--- config.mk ---
export PLATFORM = ihp-sg13g2
export DESIGN_NAME = axis_reg_fifo
export DESIGN_NICKNAME = d
export VERILOG_FILES = /design/src/rtl/axis_reg_fifo.sv
export SDC_FILE = /design/constraint.sdc
export NUM_CORES = 1
export LEC_CHECK = 0
export BUFFER_PORTS_ARGS = -buffer_cell sg13g2_buf_4
export CELL_PAD_IN_SITES_DETAIL_PLACEMENT = 1
export CELL_PAD_IN_SITES_GLOBAL_PLACEMENT = 1
export CORE_MARGIN = 22
export CORE_UTILIZATION = 35
export CTS_CLUSTER_DIAMETER = 40
export DETAILED_ROUTE_END_ITERATION = 8
export GPL_ROUTABILITY_DRIVEN = 0
export PLACE_DENSITY = 0.6
export SLEW_MARGIN = 5
export SYNTH_ARGS = -nofsm -noshare
export SYNTH_HDL_FRONTEND = slang
export SYNTH_SLANG_ARGS = --single-unit
--- constraint.sdc ---
create_clock -name clk_i -period 3.1 [get_ports clk_i]
set_input_delay 0.62 -clock clk_i [delete_from_list [all_inputs] [get_ports clk_i]]
set_output_delay 0.62 -clock clk_i [all_outputs]
set_load 0.005 [all_outputs]
--- src/rtl/axis_reg_fifo.sv ---
// AXI-Stream register FIFO with a registered head word, fill level, almost-full flag and flush.
// Both stream sides use a full valid&ready handshake; tready_o and tvalid_o are registered.
module axis_reg_fifo #(
  parameter int DATA_W    = 8,
  parameter int DEPTH     = 4,
  parameter int AF_THRESH = DEPTH - 1,
  localparam int PTR_W    = $clog2(DEPTH),
  localparam int CNT_W    = $clog2(DEPTH + 1)
) (
  input  logic              clk_i,
  input  logic              arstn_i,
  input  logic              flush_i,
  input  logic              tvalid_i,
  output logic              tready_o,
  input  logic [DATA_W-1:0] tdata_i,
  input  logic              tlast_i,
  output logic              tvalid_o,
  input  logic              tready_i,
  output logic [DATA_W-1:0] tdata_o,
  output logic              tlast_o,
  output logic [CNT_W-1:0]  level_o,
  output logic              almost_full_o,
  output logic [1:0]        state_o
);

  // Handshake: a word moves on a side only at a rising edge where valid and ready are both 1.
  // The producer holds tvalid_i/tdata_i/tlast_i until accepted; tready_o never depends on tready_i.

  typedef enum logic [1:0] {ST_EMPTY = 2'd0, ST_ACTIVE = 2'd1, ST_FULL = 2'd2} state_t;

  state_t             state_q, state_d;
  logic [CNT_W-1:0]   level_d;
  logic [PTR_W-1:0]   wr_q, wr_d, rd_q, rd_d;
  logic [DATA_W:0]    mem [DEPTH];
  logic [DATA_W:0]    head_d;
  logic               push, pop;

  assign push    = tvalid_i & tready_o;
  assign pop     = tvalid_o & tready_i;
  assign state_o = state_q;

  always_comb begin
    state_d = state_q;
    level_d = level_o;
    wr_d    = wr_q;
    rd_d    = rd_q;
    head_d  = {tlast_o, tdata_o};
    if (flush_i) begin
      state_d = ST_EMPTY;
      level_d = '0;
      wr_d    = '0;
      rd_d    = '0;
    end else begin
      case (state_q)
        ST_EMPTY: begin
          if (push) begin
            state_d = ST_ACTIVE;
            level_d = CNT_W'(1);
          end
        end
        ST_ACTIVE: begin
          if (push && !pop) begin
            level_d = level_o + CNT_W'(1);
            if (level_d == CNT_W'(DEPTH)) state_d = ST_FULL;
          end else if (pop && !push) begin
            level_d = level_o - CNT_W'(1);
            if (level_d == '0) state_d = ST_EMPTY;
          end
        end
        ST_FULL: begin
          if (pop) begin
            state_d = ST_ACTIVE;
            level_d = CNT_W'(DEPTH - 1);
          end
        end
        default: begin
          state_d = ST_EMPTY;
          level_d = '0;
        end
      endcase
      if (push) wr_d = wr_q + PTR_W'(1);
      if (pop)  rd_d = rd_q + PTR_W'(1);
      // The new head is the incoming word when it lands exactly at the next read slot.
      if (push && (rd_d == wr_q)) head_d = {tlast_i, tdata_i};
      else if (pop)               head_d = mem[rd_d];
    end
  end

  always_ff @(posedge clk_i or negedge arstn_i) begin
    if (!arstn_i) begin
      state_q       <= ST_EMPTY;
      level_o       <= '0;
      wr_q          <= '0;
      rd_q          <= '0;
      tdata_o       <= '0;
      tlast_o       <= 1'b0;
      tvalid_o      <= 1'b0;
      tready_o      <= 1'b1;
      almost_full_o <= 1'b0;
    end else begin
      state_q       <= state_d;
      level_o       <= level_d;
      wr_q          <= wr_d;
      rd_q          <= rd_d;
      {tlast_o, tdata_o} <= head_d;
      tvalid_o      <= (level_d != '0);
      tready_o      <= (level_d < CNT_W'(DEPTH));
      almost_full_o <= (level_d >= CNT_W'(AF_THRESH));
    end
  end

  always_ff @(posedge clk_i) begin
    if (push && !flush_i) mem[wr_q] <= {tlast_i, tdata_i};
  end

endmodule

--- ihp-sg13g2_excerpts/config.mk ---
# Excerpt of ihp-sg13g2/config.mk
# The design's config.mk overrides what is set with ?=.
export DONT_USE_CELLS += \
sg13g2_lgcp_1 \
sg13g2_sighold \
sg13g2_slgcp_1 \
sg13g2_dfrbp_2
export CORE_MARGIN ?= 17.5
export PLACE_DENSITY ?= 0.65
export MIN_ROUTING_LAYER    ?= Metal2
export MAX_ROUTING_LAYER    ?= Metal5
--- ihp-sg13g2_excerpts/tech.lef ---
# Excerpt of ihp-sg13g2/lef/sg13g2_tech.lef
LAYER Metal1
  TYPE ROUTING ;
  DIRECTION HORIZONTAL ;
  PITCH 0.42 ;
  WIDTH 0.16 ;
END Metal1
LAYER Metal2
  TYPE ROUTING ;
  DIRECTION VERTICAL ;
  PITCH 0.48 ;
  WIDTH 0.20 ;
END Metal2
LAYER Metal3
  TYPE ROUTING ;
  DIRECTION HORIZONTAL ;
  PITCH 0.42 ;
  WIDTH 0.20 ;
END Metal3
LAYER Metal4
  TYPE ROUTING ;
  DIRECTION VERTICAL ;
  PITCH 0.48 ;
  WIDTH 0.20 ;
END Metal4
LAYER Metal5
  TYPE ROUTING ;
  DIRECTION HORIZONTAL ;
  PITCH 0.42 ;
  WIDTH 0.20 ;
END Metal5
# Excerpt of ihp-sg13g2/lef/sg13g2_stdcell.lef
SITE CoreSite
  CLASS CORE ;
  SIZE 0.48 BY 3.78 ;
END CoreSite
--- ihp-sg13g2_excerpts/setRC.tcl ---
# Excerpt of ihp-sg13g2/setRC.tcl
# kohm/um and pF/um, for estimates until the routed wires are extracted.
set_layer_rc -layer Metal2 -resistance 2.53519E-03 -capacitance 1.69121E-04
set_layer_rc -layer Metal3 -resistance 1.54329E-03 -capacitance 1.82832E-04
set_layer_rc -layer Metal4 -resistance 6.31424E-04 -capacitance 1.66454E-04
set_layer_rc -layer Metal5 -resistance 6.84051E-04 -capacitance 8.57431E-05
set_wire_rc -signal -resistance 2.07259E-03 -capacitance 1.73072E-04
set_wire_rc -clock -resistance 2.48603E-03 -capacitance 1.44812E-04
--- ihp-sg13g2_excerpts/cells.lib ---
/* An excerpt, not the whole library; the values are those that the flow read. It holds, for a
   selection of cell families, the type with the most total area after synthesis of the first run.
   It also covers part of the worst setup path after synthesis of the first run. Delay tables are
   given for some arcs of that path, cut to the rows and columns near its slews and loads. Where
   several tables fit an arc's edges, the slowest sets its delay; tables that set no delay on this
   path are left out. Everything else is left out. */
/* ihp-sg13g2/lib/sg13g2_stdcell_typ_1p20V_25C.lib */
library (sg13g2_stdcell_typ_1p20V_25C) {
  delay_model : table_lookup;
  capacitive_load_unit (1,pf);
  leakage_power_unit : "1pW";
  time_unit : "1ns";
  voltage_unit : "1V";
  input_threshold_pct_fall : 50;
  input_threshold_pct_rise : 50;
  nom_temperature : 25;
  nom_voltage : 1.2;
  output_threshold_pct_fall : 50;
  output_threshold_pct_rise : 50;
  slew_lower_threshold_pct_fall : 20;
  slew_lower_threshold_pct_rise : 20;
  slew_upper_threshold_pct_fall : 80;
  slew_upper_threshold_pct_rise : 80;
  operating_conditions (sg13g2_stdcell_typ_1p20V_25C) {
    process : 1;
    temperature : 25;
    voltage : 1.2;
  }
  lu_table_template (TIMING_DELAY_7x7ds1) {
    variable_1 : input_net_transition;
    variable_2 : total_output_net_capacitance;
  }
  cell (sg13g2_a21oi_1) {
    area : 9.072;
    cell_leakage_power : 114.477;
    pin (Y) {
      direction : "output";
      function : "!((A1*A2)+B1)";
    }
    pin (A1) {
      direction : "input";
      capacitance : 0.00301392;
      rise_capacitance : 0.00298592;
      fall_capacitance : 0.00304192;
    }
    pin (A2) {
      direction : "input";
      capacitance : 0.00304949;
      rise_capacitance : 0.00309582;
      fall_capacitance : 0.00300316;
    }
    pin (B1) {
      direction : "input";
      capacitance : 0.00287829;
      rise_capacitance : 0.0029488;
      fall_capacitance : 0.00280779;
    }
  }
  cell (sg13g2_a221oi_1) {
    area : 14.5152;
    pin (Y) {
      direction : "output";
      function : "!((A1*A2)+(B1*B2)+C1)";
      timing () {
        related_pin : "A1";
        timing_sense : negative_unate;
        timing_type : combinational;
        when : "(A2 * B1 * !B2 * !C1)";
        cell_rise (TIMING_DELAY_7x7ds1) {
          index_1 ("0.0186, 0.0966");
          index_2 ("0.001, 0.0234");
          values ( \
            "0.10679, 0.30735", \
            "0.135137, 0.3378" \
          );
        }
      }
    }
    pin (A1) {
      direction : "input";
      capacitance : 0.00296655;
      rise_capacitance : 0.00294125;
      fall_capacitance : 0.00299185;
    }
    pin (A2) {
      direction : "input";
      capacitance : 0.00300247;
      rise_capacitance : 0.00305076;
      fall_capacitance : 0.00295419;
    }
    pin (B1) {
      direction : "input";
      capacitance : 0.00292453;
      rise_capacitance : 0.00291621;
      fall_capacitance : 0.00293285;
    }
    pin (B2) {
      direction : "input";
      capacitance : 0.00302059;
      rise_capacitance : 0.00308525;
      fall_capacitance : 0.00295594;
    }
    pin (C1) {
      direction : "input";
      capacitance : 0.0028559;
      rise_capacitance : 0.00293337;
      fall_capacitance : 0.00277843;
    }
  }
  cell (sg13g2_and2_1) {
    area : 9.072;
    pin (X) {
      direction : "output";
      function : "(A*B)";
      timing () {
        related_pin : "B";
        timing_sense : positive_unate;
        timing_type : combinational;
        cell_rise (TIMING_DELAY_7x7ds1) {
          index_1 ("0.0186, 0.0966");
          index_2 ("0.001, 0.0234");
          values ( \
            "0.0708644, 0.139707", \
            "0.101782, 0.171414" \
          );
        }
      }
    }
    pin (A) {
      direction : "input";
      capacitance : 0.00254256;
      rise_capacitance : 0.00254437;
      fall_capacitance : 0.00254074;
    }
    pin (B) {
      direction : "input";
      capacitance : 0.00253612;
      rise_capacitance : 0.0025895;
      fall_capacitance : 0.00248274;
    }
  }
  cell (sg13g2_buf_4) {
    area : 14.5152;
    pin (X) {
      direction : "output";
      function : "A";
      timing () {
        related_pin : "A";
        timing_sense : positive_unate;
        timing_type : combinational;
        cell_rise (TIMING_DELAY_7x7ds1) {
          index_1 ("0.0186, 0.0966, 0.174");
          index_2 ("0.001, 0.0936");
          values ( \
            "0.0708627, 0.146472", \
            "0.112562, 0.189354", \
            "0.142069, 0.221334" \
          );
        }
      }
    }
    pin (A) {
      direction : "input";
      capacitance : 0.00370215;
      rise_capacitance : 0.0038592;
      fall_capacitance : 0.00354511;
    }
  }
  cell (sg13g2_dfrbpq_1) {
    area : 48.9888;
    cell_leakage_power : 510.516;
    pin (Q) {
      direction : "output";
      function : "IQ";
    }
    pin (CLK) {
      direction : "input";
      capacitance : 0.00276968;
      rise_capacitance : 0.00296935;
      fall_capacitance : 0.00253673;
    }
    pin (D) {
      direction : "input";
      capacitance : 0.00141962;
      rise_capacitance : 0.00140953;
      fall_capacitance : 0.00142972;
    }
    pin (RESET_B) {
      direction : "input";
      capacitance : 0.00508666;
      rise_capacitance : 0.00509659;
      fall_capacitance : 0.00507838;
    }
    ff (IQ,IQN) {
      clear : "RESET_B'";
      clocked_on : "CLK";
      next_state : "D";
    }
  }
  cell (sg13g2_mux2_1) {
    area : 18.144;
    cell_leakage_power : 246.339;
    pin (X) {
      direction : "output";
      function : "(!S*A0)+(S*A1)";
      timing () {
        related_pin : "A0";
        timing_sense : positive_unate;
        timing_type : combinational;
        cell_fall (TIMING_DELAY_7x7ds1) {
          index_1 ("0.0186, 0.0966");
          index_2 ("0.001, 0.0234, 0.039");
          values ( \
            "0.0971854, 0.171616, 0.209093", \
            "0.128783, 0.204304, 0.241968" \
          );
        }
      }
      timing () {
        related_pin : "S";
        timing_sense : negative_unate;
        timing_type : combinational;
        when : "(A0 * !A1)";
        cell_fall (TIMING_DELAY_7x7ds1) {
          index_1 ("0.0186, 0.0966");
          index_2 ("0.001, 0.0234, 0.039");
          values ( \
            "0.138607, 0.204684, 0.240811", \
            "0.171992, 0.237997, 0.274246" \
          );
        }
      }
    }
    pin (A0) {
      direction : "input";
      capacitance : 0.00278055;
      rise_capacitance : 0.00282301;
      fall_capacitance : 0.00273808;
    }
    pin (A1) {
      direction : "input";
      capacitance : 0.00288461;
      rise_capacitance : 0.0029269;
      fall_capacitance : 0.00284232;
    }
    pin (S) {
      direction : "input";
      capacitance : 0.00505031;
      rise_capacitance : 0.00509659;
      fall_capacitance : 0.00500403;
    }
  }
  cell (sg13g2_or3_1) {
    area : 12.7008;
    cell_leakage_power : 121.923;
    pin (X) {
      direction : "output";
      function : "(A+B+C)";
    }
    pin (A) {
      direction : "input";
      capacitance : 0.00259423;
      rise_capacitance : 0.00260481;
      fall_capacitance : 0.00258366;
    }
    pin (B) {
      direction : "input";
      capacitance : 0.00252763;
      rise_capacitance : 0.00256438;
      fall_capacitance : 0.00249088;
    }
    pin (C) {
      direction : "input";
      capacitance : 0.00240308;
      rise_capacitance : 0.00249939;
      fall_capacitance : 0.00230678;
    }
  }
}
* Cells and area after synthesis of the first run, for the excerpt's cell types *
instances and area
  cell type         count  total area (sq um)
  dfrbpq_1          57     2792.4
  mux2_1            48     870.9
  a21oi_1           29     263.1
  or3_1             18     228.6
  a221oi_1          3      43.5
  buf_4             3      43.5
  and2_1            1      9.1
  other types (25)  160    1508.9
  all cells         319    5760.1

* Cell delays on the worst setup path before layout of the first run *
No wires, ideal clock.

start of the path
  kind = input port to flip-flop
  input arrival = 0.6200 ns

arc by arc
  cell type  arc      transitions   input transition (ns)  load capacitance (pF)  cell delay (ns)  arrival at the output (ns)
  and2_1     B -> X   rise -> rise  0.0000                 0.0039                 0.0722           0.6923
  buf_4      A -> X   rise -> rise  0.0316                 0.0307                 0.1021           0.7943
  mux2_1     S -> X   rise -> fall  0.0477                 0.0030                 0.1569           0.9512
  a221oi_1   A1 -> Y  fall -> rise  0.0355                 0.0039                 0.1386           1.0898
  buf_4      A -> X   rise -> rise  0.1201                 0.0294                 0.1453           1.2352
  mux2_1     S -> X   rise -> fall  0.0498                 0.0027                 0.1571           1.3923
  mux2_1     A0 -> X  fall -> fall  0.0347                 0.0014                 0.1051           1.4974

end of the path
  arrival = 1.4974 ns
  required time = 2.9782 ns
  path slack = 1.4808 ns

==> results of run 1 <==
## stage by stage
step | util | cell area [µm²] | instances
after floorplan | - | 6010 | 354
after global placement | 0.404 | 6450 | 394
after detailed placement | 0.404 | 6450 | 394
after CTS | 0.430 | 6880 | 418
after global routing | 0.430 | 6880 | 418
final | 0.430 | 6880 | 418
## where the power goes
group / switching [mW] / internal (mW)
Clock: 0.226 / 0.395
Sequential: 0.129 / 1.42
Combinational: 0.388 / 0.484
Total: 0.743 / 2.30
## cells by family (layout without fill, tap and decap cells)
group	count (synthesis)	count (layout)	synth area share
AOI/OAI and AO/OA	69	69	0.119
xor gates and xnor gates	7	7	0.0176
buffers and inverters	46	110	0.0627
DFF	57	57	0.485
muxes	50	50	0.164
other	1	36	0.00126
and+or+nand+nor	89	89	0.150
## tightest hold or removal path: cells and delay by family, from the launching register on
kind,cells,cell delay (ns)
flops,1,0.18
compound gates,1,0.05
buf+inv,1,0.04
## cells in the final DEF, fill, tap and decap left out, drive strengths merged, types with 2 or more instances in the layout
master and instances:
inv 31, mux2 48, or3 18, mux4 2, nor3 3, a22oi 17
nand3 12, or2 17, dfrbpq 57, xor2 2, a221oi 3, nand2 15
nand3b 3, nand2b 4, buf 79, a21o 4, nor2 10, tiehi 36
o21ai 16, a21oi 29, xnor2 5
## state kept, by name (all words and copies together), names as in the netlist
register,count
tlast_o,1
almost_full_o,1
tvalid_o,1
mem,36
wr_q,2
tdata_o,8
state_o,2
tready_o,1
rd_q,2
level_o,3
## layout make-up
| cell class | count | area [µm²] |
|---|---|---|
| fill | 1114 | 9100 |
| sequential | 57 | 2790 |
| multi-input combinational | 215 | 2600 |
| timing repair buffer | 62 | 668 |
| clock buffer | 17 | 392 |
| tie | 36 | 261 |
| inverter | 24 | 131 |
| clock inverter | 7 | 38.1 |
## how the worst min path moves through the flow
| stage | from | endpoint | slack [ns] | depth (start not counted) |
|---|---|---|---|---|
| 3_3_place_gp | tdata_o[3] | tdata_o[3] | 0.30 | 2 |
| 3_5_place_dp | tdata_o[3] | tdata_o[3] | 0.30 | 2 |
| 2_1_floorplan | tdata_o[1] | tdata_o[1] | 0.28 | 2 |
| 6_report | tdata_o[3] | tdata_o[3] | 0.31 | 2 |
| 5_1_grt | tdata_o[3] | tdata_o[3] | 0.33 | 2 |
| 4_1_cts | tdata_o[3] | tdata_o[3] | 0.31 | 2 |
## metal layers
layer / GRT usage / up-vias / part of all wire
Metal5: 0 / - / 0
Metal4: 0 / 0 / 0.013
Metal3: 0.0934 / 27 / 0.45
Metal2: 0.145 / 1147 / 0.53
Metal1: - / 1329 / -
==> flow_metrics.env, run 1 <==
export IMPL_clkLatencyLatePin_ns=0.33
export IMPL_r2r_start="tvalid_o"
export IMPL_pwr_density_cell_mw_per_mm2=442
export IMPL_rsz0062_at_grt="false"
export IMPL_path_class="in2reg"
export IMPL_fmaxAchievable_ghz=0.504
export IMPL_clockRootBuffer="buf_4"
export IMPL_fp_dieH_um=172
export IMPL_ant_nets=0
export IMPL_wl_metal3_um=5390
export IMPL_yosysUniqueCellTypes=32
export IMPL_hold_ws_ns=0.311
export IMPL_worstPathMaxFanout=8
export IMPL_diodes=0
export IMPL_synth_cells_most_frequent="dfrbpq_1, mux2_1, a21oi_1, inv_1, or3_1"
export IMPL_cp_required_ns=3.30
export IMPL_postSynthCellCount=319
export IMPL_vias_per_cell=5.99
export IMPL_cts_buffer_depth=2
export IMPL_crit_end="tdata_o[6]"
export IMPL_path_clk_slew_ns=0.03
export IMPL_areaGrowthSynthToFinish_pct=19.5
export IMPL_yosysMostFrequentCell="dfrbpq_1"
export IMPL_timing_rr_end="tdata_o[6]"
export IMPL_tns_ns=0
export IMPL_grt_pass1_wl_um=18900
export IMPL_worst_slew_pin_slew_ns=0.532
export IMPL_die_x_um=172
export IMPL_pre_cts_slack_ns=0.756
export IMPL_crit_top_cell="buf_1"
export IMPL_io_buffer_count=30
export IMPL_dp_hpwl_um=8810
export IMPL_setup_ws_ns=1.11
export IMPL_total_power_mw=3.04
export IMPL_syn_area_mm2=0.00576
export IMPL_final_nets=427
export IMPL_setup_violations_final=0
export IMPL_drv_fanout=1
export IMPL_first_pass_iters=4
export IMPL_cap_violations=0
export IMPL_min_path_type="reg2reg"
export IMPL_startpoint_type="input port"
export IMPL_crit_family="buffers and inverters"
export IMPL_cp_arrival_ns=2.18
export IMPL_grt_pass1_vias=2784
export IMPL_tap_cells=0
export IMPL_wl_per_cell_um=28.4
export IMPL_relSlewSlack=0.788
export IMPL_worstPathCellList="buf_4 > and2_1 > buf_1 > mux2_1 > a221oi_1 > buf_1 > or3_1 > a22oi_1"
export IMPL_synthesis_area_per_instance_um2=18.1
export IMPL_cts_buffers=17
export IMPL_die_area_mm2=0.0297
export IMPL_maxSlewViolCount=0
export IMPL_initial_core_util=0.360
export IMPL_reg2reg_depth=7
export IMPL_cpMaxStageDelayCell="a221oi_1"
export IMPL_synth_top_cells_by_area="dfrbpq_1, mux2_1, a21oi_1"
export IMPL_cts_hold_buf=0
export IMPL_metal2_length_um=6330
export IMPL_layout_drive_gt1_share=0.115
export IMPL_cts_sink_count=57
export IMPL_ys_seq_area_frac=0.485
export IMPL_leakage_nw=569
export IMPL_finalCritPeriodShare=0.640
export IMPL_routed_wl_um=11900
export IMPL_core_mm2=0.0160
export IMPL_cp_depth=8
export IMPL_vdd_drop_max_uv=8400
export IMPL_timing_critical_path_slowest_cell_delay_ns=0.45
export IMPL_drc=0
export IMPL_synth_seq_cells=57
export IMPL_synth_main_ff_cell="dfrbpq_1"
export IMPL_skew_ns=0.00723
export IMPL_grt_antenna_before_repair=0
export IMPL_yosys_area_top_type="dfrbpq_1"
export IMPL_violations="fanout limit"
export IMPL_hold_violations=0
export IMPL_worst_r2r_setup_slack_ns=1.23
export IMPL_cts_tree="built"
export IMPL_drtIter0Drc=112
export IMPL_metal4_length_um=157
export IMPL_yosys_warnings=1
export IMPL_rows=33
export IMPL_post_cts_resized=0
export IMPL_crit_start="tready_i"
export IMPL_end_kind="register"
export IMPL_htree_levels=4
export IMPL_vias=2503
export IMPL_grt_max_degree=17
export IMPL_grt_use_total=0.0581
export IMPL_io_pins=31
export IMPL_overflow=0
export IMPL_min_period_ns=1.99
export IMPL_cts_setup_buffers=0
export IMPL_netlist_area_leader_share=0.485
export IMPL_worst_path_buf_inv=3
export IMPL_outcome="finished with violations"
No activity file was read; power rests on OpenSTA's default activity.
==> run 2, diff against run 1 <==
Settings changed: PLACE_DENSITY 0.6 to 0.62.
Clock period 3.1 ns to 1.65 ns, I/O delays scaled along.
==> flow_metrics.env, run 2 (synthesized netlist as in run 1, its figures left out) <==
export IMPL_grt_pass1_wl_um=18300
export IMPL_worst_path_buf_inv=2
export IMPL_cpMaxStageDelayCell="buf_1"
export IMPL_core_mm2=0.0160
export IMPL_worstPathMaxFanout=8
export IMPL_outcome="finished with violations"
export IMPL_overflow=0
export IMPL_hold_ws_ns=0.161
export IMPL_ant_nets=0
export IMPL_vdd_drop_max_uv=10700
export IMPL_die_x_um=172
export IMPL_cts_tree="built"
export IMPL_metal2_length_um=6310
export IMPL_cts_buffer_depth=2
export IMPL_skew_ns=0.00548
export IMPL_reg_top3="mem x36, tdata_o x8, level_o x3"
export IMPL_min_period_ns=1.42
export IMPL_worstPathCellList="and2_1 > buf_1 > buf_1 > mux2_1 > a22oi_1 > or3_1 > a22oi_1"
export IMPL_placed_area_mm2=0.00654
export IMPL_vias_per_cell=5.87
export IMPL_htree_levels=4
export IMPL_layout_common_cells="dfrbpq_1, mux2_1, buf_1, tiehi"
export IMPL_cp_required_ns=1.86
export IMPL_worst_slew_pin_slew_ns=0.306
export IMPL_routed_wl_um=11600
export IMPL_crit_family="buffers and inverters"
export IMPL_hold_violations=0
export IMPL_startpoint_type="register"
export IMPL_drv_fanout=1
export IMPL_seqPwrFrac=0.506
export IMPL_io_buffer_count=30
export IMPL_pwr_density_cell_mw_per_mm2=822
export IMPL_dp_hpwl_um=8750
export IMPL_first_pass_iters=4
export IMPL_timing_critical_path_slowest_cell_delay_ns=0.23
export IMPL_grt_pass1_vias=2722
export IMPL_metal4_length_um=10
export IMPL_rows=33
export IMPL_cap_violations=0
export IMPL_tns_ns=0
export IMPL_finalCritPeriodShare=0.863
export IMPL_cts_hold_buf=0
export IMPL_layout_drive_gt1_share=0.122
export IMPL_cts_buffers=17
export IMPL_layout_commonest_cell="dfrbpq_1"
export IMPL_fp_dieH_um=172
export IMPL_regMostFlops="mem"
export IMPL_die_area_mm2=0.0297
export IMPL_post_cts_resized=0
export IMPL_violations="fanout limit"
export IMPL_cts_sink_count=57
export IMPL_initial_core_util=0.360
export IMPL_r2r_start="tvalid_o"
export IMPL_drtIter0Drc=126
export IMPL_p_switching_mw=1.39
export IMPL_design_area_mm2=0.00697
export IMPL_p_comb_frac=0.290
export IMPL_setup_violations_final=0
export IMPL_end_kind="register"
export IMPL_wl_per_cell_um=27.3
export IMPL_areaGrowthSynthToFinish_pct=21.0
export IMPL_vias=2508
export IMPL_leakage_nw=564
export IMPL_tap_cells=0
export IMPL_clkPwrFrac=0.204
export IMPL_largest_register_ffs=36
export IMPL_rsz0062_at_grt="false"
export IMPL_cp_arrival_ns=1.63
export IMPL_worstHoldStart="flush_i"
export IMPL_p_int_mw=4.33
export IMPL_final_nets=436
export IMPL_grt_antenna_before_repair=0
export IMPL_crit_start="tvalid_o"
export IMPL_fmaxAchievable_ghz=0.702
export IMPL_total_power_mw=5.73
export IMPL_switching_share=0.243
export IMPL_wl_metal3_um=5320
export IMPL_path_clk_slew_ns=0.03
export IMPL_grt_max_degree=17
export IMPL_min_path_type="in2reg"
export IMPL_diodes=0
export IMPL_io_pins=31
export IMPL_relSlewSlack=0.878
export IMPL_cts_setup_buffers=0
export IMPL_clockRootBuffer="buf_4"
export IMPL_maxSlewViolCount=0
export IMPL_grt_use_total=0.0564
export IMPL_drc=0
export IMPL_clkLatencyLatePin_ns=0.33
export IMPL_path_class="reg2reg"
==> run 2: cell type report <==
class                      count  area [µm²]
fill                        1088        9020
sequential                    57        2790
tie                           36         261
clock inverter                 7        38.1
timing repair buffer          71         755
multi-input combinational    215        2600
inverter                      24         131
clock buffer                  17         392
==> run 2: path summary, 6_finish.rpt <==
check	end	slack, ns	cells past startpoint
hold reg to reg	tdata_o[2]	0.30	2
setup reg to reg	tdata_o[5]	0.23	7
setup / recovery	tdata_o[5]	0.23	7
min in group asynchronous	state_o[1]	0.21	1
hold / removal	rd_q[1]	0.16	2
max in group asynchronous	tdata_o[1]	1.10	2
==> run 2: per-layer routing <==
layer / share of wire / global-route usage / vias up
Metal3: 0.46 / 0.0896 / 4
Metal5: 0 / 0 / -
Metal4: 0.00086 / 0 / 0
Metal1: - / - / 1346
Metal2: 0.54 / 0.142 / 1158
==> run 2: worst reg2reg max path, delay by kind of cell, from the launching register on <==
family | cells | stage delay, ns
buffers and inverters | 2 | 0.46
and+or+nand+nor | 2 | 0.27
DFF | 1 | 0.22
muxes | 1 | 0.21
AOI/OAI and AO/OA | 2 | 0.14
==> run 2: metrics by stage <==
stage	utilization	std cells	setup WS, ns
6_report	0.436	427	0.226
3_5_place_dp	0.409	403	0.0571
5_1_grt	0.436	427	0.131
3_3_place_gp	0.409	403	0.118
4_1_cts	0.436	427	0.232
2_1_floorplan	-	354	0.321
==> run 2: power groups by stage <==
stage | Combinational, mW | Sequential, mW | Clock, mW
after floorplan | 1.19 | 2.84 | 0
after global placement | 1.63 | 2.91 | 0
after detailed placement | 1.67 | 2.92 | 0
after CTS | 1.68 | 2.90 | 1.19
after global routing | 1.84 | 2.95 | 1.25
final | 1.66 | 2.90 | 1.17
